### src/rtl/adder_cla_pipe.sv
// adder_cla_pipe: pipelined carry-lookahead add/subtract, one CLA segment per stage, valid/ready flow control
module adder_cla_pipe #(
    parameter int WIDTH  = 32,
    parameter int STAGES = 2
) (
    input  logic             clk,
    input  logic             rst_n,
    input  logic             in_valid,
    output logic             in_ready,
    input  logic [WIDTH-1:0] in_a,
    input  logic [WIDTH-1:0] in_b,
    input  logic             in_sub,
    input  logic             in_signed,
    output logic             out_valid,
    input  logic             out_ready,
    output logic [WIDTH-1:0] out_sum,
    output logic             out_cout,
    output logic             out_ov,
    output logic             out_zero
);
    localparam int SEG = WIDTH / STAGES;

    // Returns carries c[0..SEG] of one segment using a parallel-prefix lookahead
    function automatic logic [SEG:0] cla_carry(input logic [SEG-1:0] a, input logic [SEG-1:0] b, input logic cin);
        logic [SEG-1:0] g;
        logic [SEG-1:0] p;
        logic [SEG:0]   c;
        g = a & b;
        p = a ^ b;
        for (int d = 1; d < SEG; d = d * 2)
            for (int i = SEG - 1; i >= d; i--) begin
                g[i] = g[i] | (p[i] & g[i-d]);
                p[i] = p[i] & p[i-d];
            end
        c[0] = cin;
        for (int i = 0; i < SEG; i++)
            c[i+1] = g[i] | (p[i] & cin);
        return c;
    endfunction

    logic             advance;
    logic             v_in   [STAGES];
    logic [WIDTH-1:0] a_in   [STAGES];
    logic [WIDTH-1:0] b_in   [STAGES];
    logic [WIDTH-1:0] s_in   [STAGES];
    logic             sub_in [STAGES];
    logic             sgn_in [STAGES];
    logic             c_in   [STAGES];

    // Global stall: every stage moves only when the output slot frees up
    assign advance   = ~out_valid | out_ready;
    assign in_ready  = advance;
    assign v_in[0]   = in_valid;
    assign a_in[0]   = in_a;
    assign b_in[0]   = in_b;
    assign s_in[0]   = '0;
    assign sub_in[0] = in_sub;
    assign sgn_in[0] = in_signed;
    assign c_in[0]   = in_sub;

    for (genvar k = 0; k < STAGES; k++) begin : g_stage
        logic [SEG-1:0]   a_seg;
        logic [SEG-1:0]   b_seg;
        logic [SEG-1:0]   s_seg;
        logic [SEG:0]     c;
        logic [WIDTH-1:0] s_all;
        assign a_seg = a_in[k][k*SEG +: SEG];
        assign b_seg = b_in[k][k*SEG +: SEG] ^ {SEG{sub_in[k]}};
        assign c     = cla_carry(a_seg, b_seg, c_in[k]);
        assign s_seg = a_seg ^ b_seg ^ c[SEG-1:0];
        always_comb begin
            s_all = s_in[k];
            s_all[k*SEG +: SEG] = s_seg;
        end
        if (k < STAGES - 1) begin : g_skew
            logic             v_q;
            logic [WIDTH-1:0] a_q;
            logic [WIDTH-1:0] b_q;
            logic [WIDTH-1:0] s_q;
            logic             sub_q;
            logic             sgn_q;
            logic             c_q;
            always_ff @(posedge clk or negedge rst_n) begin
                if (!rst_n) begin
                    v_q   <= 1'b0;
                    a_q   <= '0;
                    b_q   <= '0;
                    s_q   <= '0;
                    sub_q <= 1'b0;
                    sgn_q <= 1'b0;
                    c_q   <= 1'b0;
                end else if (advance) begin
                    v_q   <= v_in[k];
                    a_q   <= a_in[k];
                    b_q   <= b_in[k];
                    s_q   <= s_all;
                    sub_q <= sub_in[k];
                    sgn_q <= sgn_in[k];
                    c_q   <= c[SEG];
                end
            end
            assign v_in[k+1]   = v_q;
            assign a_in[k+1]   = a_q;
            assign b_in[k+1]   = b_q;
            assign s_in[k+1]   = s_q;
            assign sub_in[k+1] = sub_q;
            assign sgn_in[k+1] = sgn_q;
            assign c_in[k+1]   = c_q;
        end else begin : g_out
            // c[SEG] is the carry out of bit WIDTH-1, c[SEG-1] the carry into it
            always_ff @(posedge clk or negedge rst_n) begin
                if (!rst_n) begin
                    out_valid <= 1'b0;
                    out_sum   <= '0;
                    out_cout  <= 1'b0;
                    out_ov    <= 1'b0;
                    out_zero  <= 1'b0;
                end else if (advance) begin
                    out_valid <= v_in[k];
                    if (v_in[k]) begin
                        out_sum  <= s_all;
                        out_cout <= c[SEG];
                        out_ov   <= sgn_in[k] ? (c[SEG] ^ c[SEG-1]) : (c[SEG] ^ sub_in[k]);
                        out_zero <= (s_all == '0);
                    end
                end
            end
        end
    end
endmodule
### config.mk
export PLATFORM = ihp-sg13g2
export DESIGN_NAME = adder_cla_pipe
export DESIGN_NICKNAME = d
export VERILOG_FILES = /design/src/rtl/adder_cla_pipe.sv
export SDC_FILE = /design/constraint.sdc
export NUM_CORES = 1
export LEC_CHECK = 0
export BUFFER_PORTS_ARGS = -buffer_cell sg13g2_buf_2
export CAP_MARGIN = 40
export CORE_MARGIN = 35
export CORE_UTILIZATION = 35
export DETAILED_ROUTE_END_ITERATION = 10
export HOLD_SLACK_MARGIN = 0.03
export SLEW_MARGIN = 20
export SYNTH_ARGS = -nofsm -noshare
export SYNTH_HDL_FRONTEND = slang
export SYNTH_SLANG_ARGS = --single-unit
export TNS_END_PERCENT = 100
### constraint.sdc
create_clock -name clk -period 5.86 [get_ports clk]
set_input_delay 1.172 -clock clk [delete_from_list [all_inputs] [get_ports clk]]
set_output_delay 1.172 -clock clk [all_outputs]
set_load 0.05 [all_outputs]
==> metrics.txt, run 1 <==
R2R depth=15; CP max stage delay=190 ps; endpoints failing setup=0; leading area contributor after synthesis=dfrbpq_1; status=complete, but fails checks; most frequent cells in the layout=118 x o21ai_1, 106 x buf_2, 88 x dfrbpq_1, 84 x nand2_1, 70 x buf_1; Cells after DPL=970; hold_buf cts=0; failing checks=fanout limit; commonest non-fill, non-tap cell in the layout=o21ai_1; Num CTS Buffers=17; Sw Pwr=806 uW; Int Power=1.75 mW; vias in the first global route=6,257; crit-path max FO=7; critical path's most frequent cell=buf_2; worst hold slack=282 ps; critical path required time=4690 ps; post-synthesis simple-gate area fraction=21.4%; R2R setup slack=3020 ps; Final TNS setup=0 ps; Die Y=258 um; Clock power frac=23.8%; DRT Pass-1 Iters=4; share of the synthesized area in the top cell type=34.9%; fin nets=1,059; worst-skew pair later-pin latency=300 ps; cells along the critical path=buf_2 -> nor2b_1 -> inv_1 -> buf_2; Clk pin slew, worst setup/hold paths=30 ps; post-cts resize count=0; share of cells above drive strength 1=13.0%; FF-to-FF End=out_zero; initial antenna violation count=0; critical path startpoint category=primary input; RSZ-0062 raised after global routing=false; Pwr Density=185 nW/um^2; largest net degree at the start of global routing=17; Pleak=1330 nW; fmax=340 MHz; global-route wire length before repair=40,600 um; Clock Path Buffers=2; Area growth, synth to finish=11.7%; mux contribution to synthesized area=7.36%; Top Ports=107; Worst R2R Start=g_stage[0].g_skew.sub_q; register share of total power=43.7%; standard-cell rows=48; Design Area, Final=13,800 um^2; Total Routing Usage GR=5.28%; core area=34,100 um^2; XOR/XNOR share of the synthesized area=10.5%; Compound-Gate Fraction of Synth Area=17.7%; Routed Antenna Nets=0; non-filler cells, final=995; Initial Utilization=36.3%; port buffer count=106; Fillers=2,179; WL/cell=27.0 um; placed cell areas=13,000 um^2; worst clock skew=5.72 ps; Residual DRC=0; maxcap violations=0; placer congestion estimate=0.517; VDD IR max=2790 uV; starting DRC count in detailed routing=275; Area contributors post-synth=dfrbpq_1 35%, o21ai_1 8.7%, xnor2_1 7.9%; WL final=26,800 um; Final period util=50.2%; Sw Ratio=31.6%; max-fanout violation count=1; Hold WC Path Type=flop to flop; Post-CTS Setup Inserts=0; TritonCTS clock tree=done; sequential fraction of the synthesis area=34.9%; routed vias/inst=6.23; antenna cells=0; CTS H-Tree Depth=4; Final Critical Period=2940 ps; Detailed Place HPWL=22,000 um; Final Max Slew Viols=0; CP arrival=1770 ps; via count=6,196; Slew headroom=83.6%; die width=258 um; Worst Max-Slew Pin Slew=410 ps; WS Path Type=primary input to output port; tap cell count=0; Critical Path End Type=output port; Synth Register Bits=88; grt ovf=0; Post-Syn Nets=941; slowest CP cell=nor2b_1; Die Area=66,500 um^2; Final Hold Fails=0; Avg Cell Area, Syn=14.2 um^2; Mapped Area=12,400 um^2; Num Clock Sinks=88; ys flop type=dfrbpq_1; Mapped Cells=871; yosys warns=1; Comb pwr share=32.5%; Critical Path End=in_ready; largest family of logic cells by synthesized area=simple AND/OR/NAND/NOR gates; final core occ=40.5%; Yosys cell types=35; crit path launch=out_ready; CTS Root Buffer Type=buf_8
[cell usage after synthesis (22+ instances only)]
| cell type | count |
|---|---|
| nor2_1 | 53 |
| dfrbpq_1 | 88 |
| nand3_1 | 34 |
| xor2_1 | 22 |
| nor2b_1 | 22 |
| xnor2_1 | 67 |
| nand2b_1 | 28 |
| buf_1 | 52 |
| a21oi_1 | 68 |
| inv_1 | 35 |
| nand2_1 | 84 |
| o21ai_1 | 118 |
| mux2_1 | 48 |
[logic make-up (layout without fill, tap and decap cells)]
kind of cell / count (synthesis) / count (layout)
AND/OR/NAND/NOR: 305 / 305
XOR/XNOR: 89 / 89
AO/OA/AOI/OAI: 227 / 227
multiplexers: 49 / 49
buffers and inverters: 113 / 237
flip-flops: 88 / 88
[power groups by stage]
| stage | sequential, mW | clock [mW] | combinational, mW |
|---|---|---|---|
| floorplan | 1.26 | 0 | 0.470 |
| global placement | 1.12 | 0 | 0.825 |
| detailed placement | 1.12 | 0 | 0.834 |
| CTS | 1.12 | 0.618 | 0.837 |
| global route | 1.13 | 0.644 | 0.901 |
| finish | 1.12 | 0.607 | 0.831 |
[area by class of cell]
class / instances / area (um^2) / share of cell area, %
clock buffers: 17 / 749 / 5.43
clock inverters: 8 / 43.5 / 0.315
inverters: 36 / 198 / 1.43
multi-input cells: 670 / 7030 / 50.9
flip-flops and latches: 88 / 4310 / 31.2
repair buffers: 176 / 1470 / 10.6
[metal layers]
layer / vias to the layer above / routed length [um] / track usage [%]
Metal1: 3289 / - / -
Metal2: 2803 / 14500 / 13.1
Metal3: 104 / 11800 / 8.40
Metal4: 0 / 557 / 0.110
Metal5: - / 0 / 0
[how the worst min path moves through the flow]
stage                                   startpoint                        to  slack, ps  cells past startpoint
final                                  out_sum[27]               out_sum[27]        280                      2
after global routing                      out_zero                  out_zero        300                      2
after CTS                              out_sum[27]               out_sum[27]        290                      2
after detailed placement               out_sum[27]               out_sum[27]        280                      2
after global placement                 out_sum[26]               out_sum[26]        270                      2
after floorplan           g_stage[0].g_skew.s_q[1]  g_stage[0].g_skew.s_q[1]        270                      2
[worst max-delay path: cells and delay by family]
| family | cells | cell delay (ps) |
|---|---|---|
| and+or+nand+nor | 1 | 190 |
| buffers and inverters | 3 | 410 |
[registers in the layout, indices dropped and copies added, names as in the netlist, 16 cells and up]
register and flops:
g_stage.g_skew.a_q 16, g_stage.g_skew.b_q 16, g_stage.g_skew.s_q 16, out_sum 32
[per-stage QoR]
stage,setup WS [ps],power (mW)
2_1_floorplan,2870,1.73
3_3_place_gp,2830,1.95
3_5_place_dp,2810,1.96
4_1_cts,2880,2.57
5_1_grt,2810,2.68
6_report,2920,2.55
No activity file was read; power rests on OpenSTA's default activity.
==> run 2: changes to the inputs <==
clock period = 3.1 ns   (was 5.86 ns; I/O delays follow)
==> run 2 against run 1 <==
Compared with the run above: sequential power grew 88%; clock skew is essentially flat; first-iteration DRC count shrank 11%; flip-flop and latch count is the same; critical endpoint is now out_zero; the run still ends with fanout limit unresolved.
==> metrics.txt, run 2 (same netlist as run 1, synthesis figures left out) <==
status=complete, but fails checks; failing checks=fanout limit; crit-path max FO=8 (+1); Pleak=1330 nW (about the same); hold path depth=2 (unchanged); hold path start=out_sum[25]; Final Hold Fails=0 (unchanged); worst hold slack=283 ps (+0.591 ps); non-filler cells, final=996 (+0.10%); Design Area, Final=13,800 um^2 (about the same); Top Ports=107 (unchanged); critical path's most frequent cell=buf_1; Initial Utilization=36.3% (unchanged); die width=258 um (unchanged); Die Area=66,500 um^2 (unchanged); hold_buf cts=0 (unchanged); placer congestion estimate=0.516 (-0.15%); Top reg by flops=out_sum; critical path required time=3270 ps (-1420 ps); Pwr Density=349 nW/um^2 (+89%); Area growth, synth to finish=11.7% (about the same); Metal2 WL=14,800 um (+2.2%); Metal4 WL post-DR=484 um (-13%); Clk pin slew, worst setup/hold paths=30 ps (about the same); Fillers=2,168 (-0.50%); CTS H-Tree Depth=4 (unchanged); grt ovf=0 (unchanged); FF-to-FF End=out_zero; Total Routing Usage GR=5.24% (-0.037 points); via count=6,118 (-1.3%); tap cell count=0 (unchanged); most frequent cells in the layout=118 x o21ai_1, 106 x buf_2, 88 x dfrbpq_1, 84 x nand2_1, 71 x buf_1; worst clock skew=5.62 ps (-0.0996 ps); global-route wire length before repair=40,500 um (-0.16%); worst-skew pair later-pin latency=300 ps (about the same); worst setup margin=542 ps (-2370 ps); R2R depth=15 (unchanged); Place WS=545 ps (-2270 ps); Overall Power=4.82 mW (+89%); Hold WC Path Type=flop to flop; DRT Pass-1 Iters=4 (unchanged); Worst R2R Start=g_stage[0].g_skew.sub_q; slowest CP cell=dfrbpq_1; Residual DRC=0 (unchanged); Num Clock Sinks=88 (unchanged); Final Max Slew Viols=0 (unchanged); vias in the first global route=6,194 (-1.0%); Detailed Place HPWL=22,300 um (+1.5%); standard-cell rows=48 (unchanged); Clock Path Buffers=2 (unchanged); post-cts resize count=0 (unchanged); Cells after DPL=971 (+0.10%); max-fanout violation count=1 (unchanged); CTS Root Buffer Type=buf_8; routed vias/inst=6.14 (-1.4%); Top Metal Used=Metal4; initial antenna violation count=0 (unchanged); WS Path Type=flop to flop; VDD IR max=8510 uV (+200%); fmax=391 MHz; placed cell areas=13,000 um^2 (about the same); Final Critical Period=2560 ps; fin nets=1,060 (+0.094%); core area=34,100 um^2 (unchanged); critical path startpoint category=flop; endpoints failing setup=0 (unchanged); Final period util=82.5%; Critical Path End Type=flop; Hold Path Sink=out_sum[25]; share of cells above drive strength 1=13.0% (-0.013 points); Die Y=258 um (unchanged); WL final=26,900 um (+0.12%); DR WL Metal3=11,600 um (-1.8%); antenna cells=0 (unchanged); RSZ-0062 raised after global routing=false; port buffer count=106 (unchanged); maxcap violations=0 (unchanged); starting DRC count in detailed routing=246 (-11%); CP arrival=2730 ps (+960 ps); Final TNS setup=0 ps (unchanged); WL/cell=27.0 um (about the same); CP max stage delay=210 ps (+20 ps); cells along the critical path=buf_1 -> buf_1 -> buf_1 -> a21oi_1 -> a22oi_1 -> a21oi_1 -> and2_1 -> nand4_1 -> nand4_1 -> buf_1 -> nor2_1 -> xnor2_1 -> nor4_1 -> nand4_1 -> o21ai_1; R2R setup slack=540 ps (-2480 ps); TritonCTS clock tree=done; largest net degree at the start of global routing=17 (unchanged); Num CTS Buffers=17 (unchanged); commonest non-fill, non-tap cell in the layout=o21ai_1; final core occ=40.6% (about the same); Worst Max-Slew Pin Slew=373 ps (-37.1 ps); Post-CTS Setup Inserts=0 (unchanged); Routed Antenna Nets=0 (unchanged); max reg flops=32 (unchanged); Slew headroom=85.1% (+1.5 points)
run 2: cell count changes in the layout (fill, tap and decap cells not counted):
cell,change
buf_1,+1
run 2: area by class of cell:
class	count	area (um^2)	share of cell area, %
clock buffers	17	749	5.43
clock inverters	8	43.5	0.315
inverters	36	198	1.43
multi-input cells	670	7030	50.9
flip-flops and latches	88	4310	31.2
repair buffers	177	1480	10.7
run 2: worst max-delay path by stage:
stage / from / endpoint / slack (ps) / depth (start not counted)
finish: g_stage[0].g_skew.sub_q / out_zero / 540 / 15
global route: g_stage[0].g_skew.sub_q / out_zero / 250 / 15
CTS: g_stage[0].g_skew.sub_q / out_zero / 550 / 15
floorplan: in_b[0] / g_stage[0].g_skew.c_q / 920 / 14
global placement: g_stage[0].g_skew.sub_q / out_zero / 590 / 15
detailed placement: g_stage[0].g_skew.sub_q / out_zero / 550 / 15
run 2: layer usage:
| metal | up-vias | track usage, % |
|---|---|---|
| Metal3 | 102 | 8.36 |
| Metal2 | 2730 | 13.1 |
| Metal5 | - | 0 |
| Metal1 | 3286 | - |
| Metal4 | 0 | 0 |
run 2: worst max-delay path, delay by kind of cell, from the launching register on:
kind                      cells  cell delay (ps)
and+or+nand+nor               6              880
buffers and inverters         4              710
AOI/OAI and AO/OA             4              480
DFF                           1              210
xor gates and xnor gates      1              150
run 2: report_power, final:
group	total (mW)	internal [mW]	switching, mW
registers	2.10	1.95	0.150
logic	1.57	0.573	1.00
clock network	1.15	0.780	0.366
total	4.82	3.30	1.52
==> run 3: changes to the inputs <==
clock period = 2.1 ns   (was 3.1 ns; I/O delays follow)
==> run 3 against run 2 <==
Compared with the run above: the flow still finishes with violations (fanout limit); critical path depth stayed put; die area unchanged; via count increased by 5.9%; routed wire length up 7.0%; sequential share of layout area down 1.6 points; worst hold slack got worse by 4.4 ps; clock power increased by 48%; register-to-register slack got worse by 520 ps; combinational power is 64% higher; largest cell class unchanged; largest power group unchanged.
==> metrics.txt, run 3 (same netlist as run 1, synthesis figures left out) <==
worst-skew pair later-pin latency=300 ps (about the same); Final TNS setup=0 ps (unchanged); WL/cell=26.7 um (-1.0%); core area=34,100 um^2 (unchanged); port buffer count=106 (unchanged); vias in the first global route=6,471 (+4.5%); Detailed Place HPWL=23,300 um (+4.5%); max-fanout violation count=1 (unchanged); max reg flops=32 (unchanged); worst clock skew=3.81 ps (-1.81 ps); Pleak=1290 nW (-3.0%); failing checks=fanout limit; CTS H-Tree Depth=4 (unchanged); Initial Utilization=36.3% (unchanged); Clock Path Buffers=2 (unchanged); Final period util=98.7% (+16 points); Num Clock Sinks=88 (unchanged); cells along the critical path=and2_1 -> a22oi_1 -> o21ai_1 -> a21oi_2 -> o21ai_1 -> buf_1 -> nand4_1 -> buf_2 -> buf_1 -> nand4_1 -> o21ai_1 -> nor2_2 -> mux2_1 -> a221oi_1 -> a22oi_1; Routed Antenna Nets=0 (unchanged); DRT Pass-1 Iters=4 (unchanged); most frequent cells in the layout=135 x buf_1, 118 x o21ai_1, 117 x buf_2, 84 x nand2_1, 79 x dfrbpq_1; crit-path max FO=7 (-1); largest net degree at the start of global routing=17 (unchanged); CP max stage delay=230 ps (+20 ps); critical path's most frequent cell=o21ai_1; TritonCTS clock tree=done; initial antenna violation count=0 (unchanged); endpoints failing setup=0 (unchanged); slowest CP cell=dfrbpq_2; Die Y=258 um (unchanged); Final Max Slew Viols=0 (unchanged); commonest non-fill, non-tap cell in the layout=buf_1; grt ovf=0 (unchanged); Top Ports=107 (unchanged); worst hold slack=278 ps (-4.44 ps); Slew headroom=87.8% (+2.6 points); final core occ=42.8% (+2.3 points); WS Path Type=flop to flop; critical path startpoint category=flop; routed vias/inst=6.02 (-1.9%); Critical Path End Type=flop; placed cell areas=13,500 um^2 (+3.7%); WL final=28,700 um (+7.0%); fmax=482 MHz (+23%); maxcap violations=0 (unchanged); critical path required time=2270 ps (-1000 ps); Design Area, Final=14,600 um^2 (+5.6%); hold_buf cts=0 (unchanged); Residual DRC=0 (unchanged); Num CTS Buffers=17 (unchanged); Worst Max-Slew Pin Slew=307 ps (-66.1 ps); Area growth, synth to finish=18.0%; status=complete, but fails checks; CTS Root Buffer Type=buf_8; tap cell count=0 (unchanged); via count=6,482 (+5.9%); die width=258 um (unchanged); starting DRC count in detailed routing=349 (+42%); global-route wire length before repair=42,500 um (+4.9%); standard-cell rows=48 (unchanged); placer congestion estimate=0.518 (+0.45%); Pwr Density=505 nW/um^2 (+45%); Clk pin slew, worst setup/hold paths=30 ps (about the same); Final Hold Fails=0 (unchanged); antenna cells=0 (unchanged); Final Critical Period=2070 ps (-485 ps); fin nets=1,140 (+7.5%); share of cells above drive strength 1=15.3% (+2.4 points); RSZ-0062 raised after global routing=true; Hold WC Path Type=flop to flop; CP arrival=2240 ps (-490 ps); Top reg by flops=out_sum; Total Routing Usage GR=5.54% (+0.30 points); Die Area=66,500 um^2 (unchanged); VDD IR max=13,200 uV (+55%)
run 3: changes by cell type in the layout (fill, tap and decap cells not counted), sizes merged:
| cell | change |
|---|---|
| buf | +80 |
run 3: critical path, delay by kind of cell (launching register included):
family | cells | cell delay (ps)
flip-flops | 1 | 230
buffers and inverters | 3 | 340
AO/OA/AOI/OAI | 7 | 840
AND/OR/NAND/NOR | 4 | 370
multiplexers | 1 | 170
run 3: what timing repair did:
action / CTS / global route
gates resized for setup: 6 / 24
setup buffers: 3 / 19
setup endpoints to repair: 4 / 5
pin swaps: 4 / 32
run 3: layer usage:
metal	up-vias	global-route usage [%]	wire length, um
Metal1	3454	-	-
Metal2	2931	14.0	15800
Metal3	97	8.70	12300
Metal4	0	0	601
Metal5	-	0	0
run 3: area by class of cell:
type	instances	area [um^2]
Clock buffer	17	749
Clock inverter	8	43.5
Fill cell	2139	19500
Inverter	36	200
Multi-Input combinational cell	670	7100
Sequential cell	88	4330
Timing Repair Buffer	257	2170
run 3: final timing paths:
path	start	end	slack (ps)	cells after the start
max	g_stage[0].g_skew.sub_q	out_ov	30	15
min	out_sum[21]	out_sum[21]	280	2
min reg2reg	out_sum[21]	out_sum[21]	280	2
max reg2reg	g_stage[0].g_skew.sub_q	out_ov	30	15
max in group asynchronous	rst_n	g_stage[0].g_skew.a_q[29]	1080	4
min in group asynchronous	rst_n	out_sum[12]	540	2
run 3: per-stage QoR:
step | power [mW] | setup slack (ps) | instances
global route | 7.72 | -128 | 1076
detailed placement | 5.58 | -123 | 1031
floorplan | 4.84 | 124 | 871
finish | 7.37 | 26.7 | 1076
CTS | 7.32 | 3.54 | 1059
global placement | 5.55 | -79.2 | 1031
run 3: where the power goes:
group / switching (mW) / internal, mW / total [mW]
Clock: 0.552 / 1.15 / 1.70
Sequential: 0.221 / 2.88 / 3.10
Combinational: 1.58 / 0.991 / 2.57
Total: 2.35 / 5.02 / 7.37
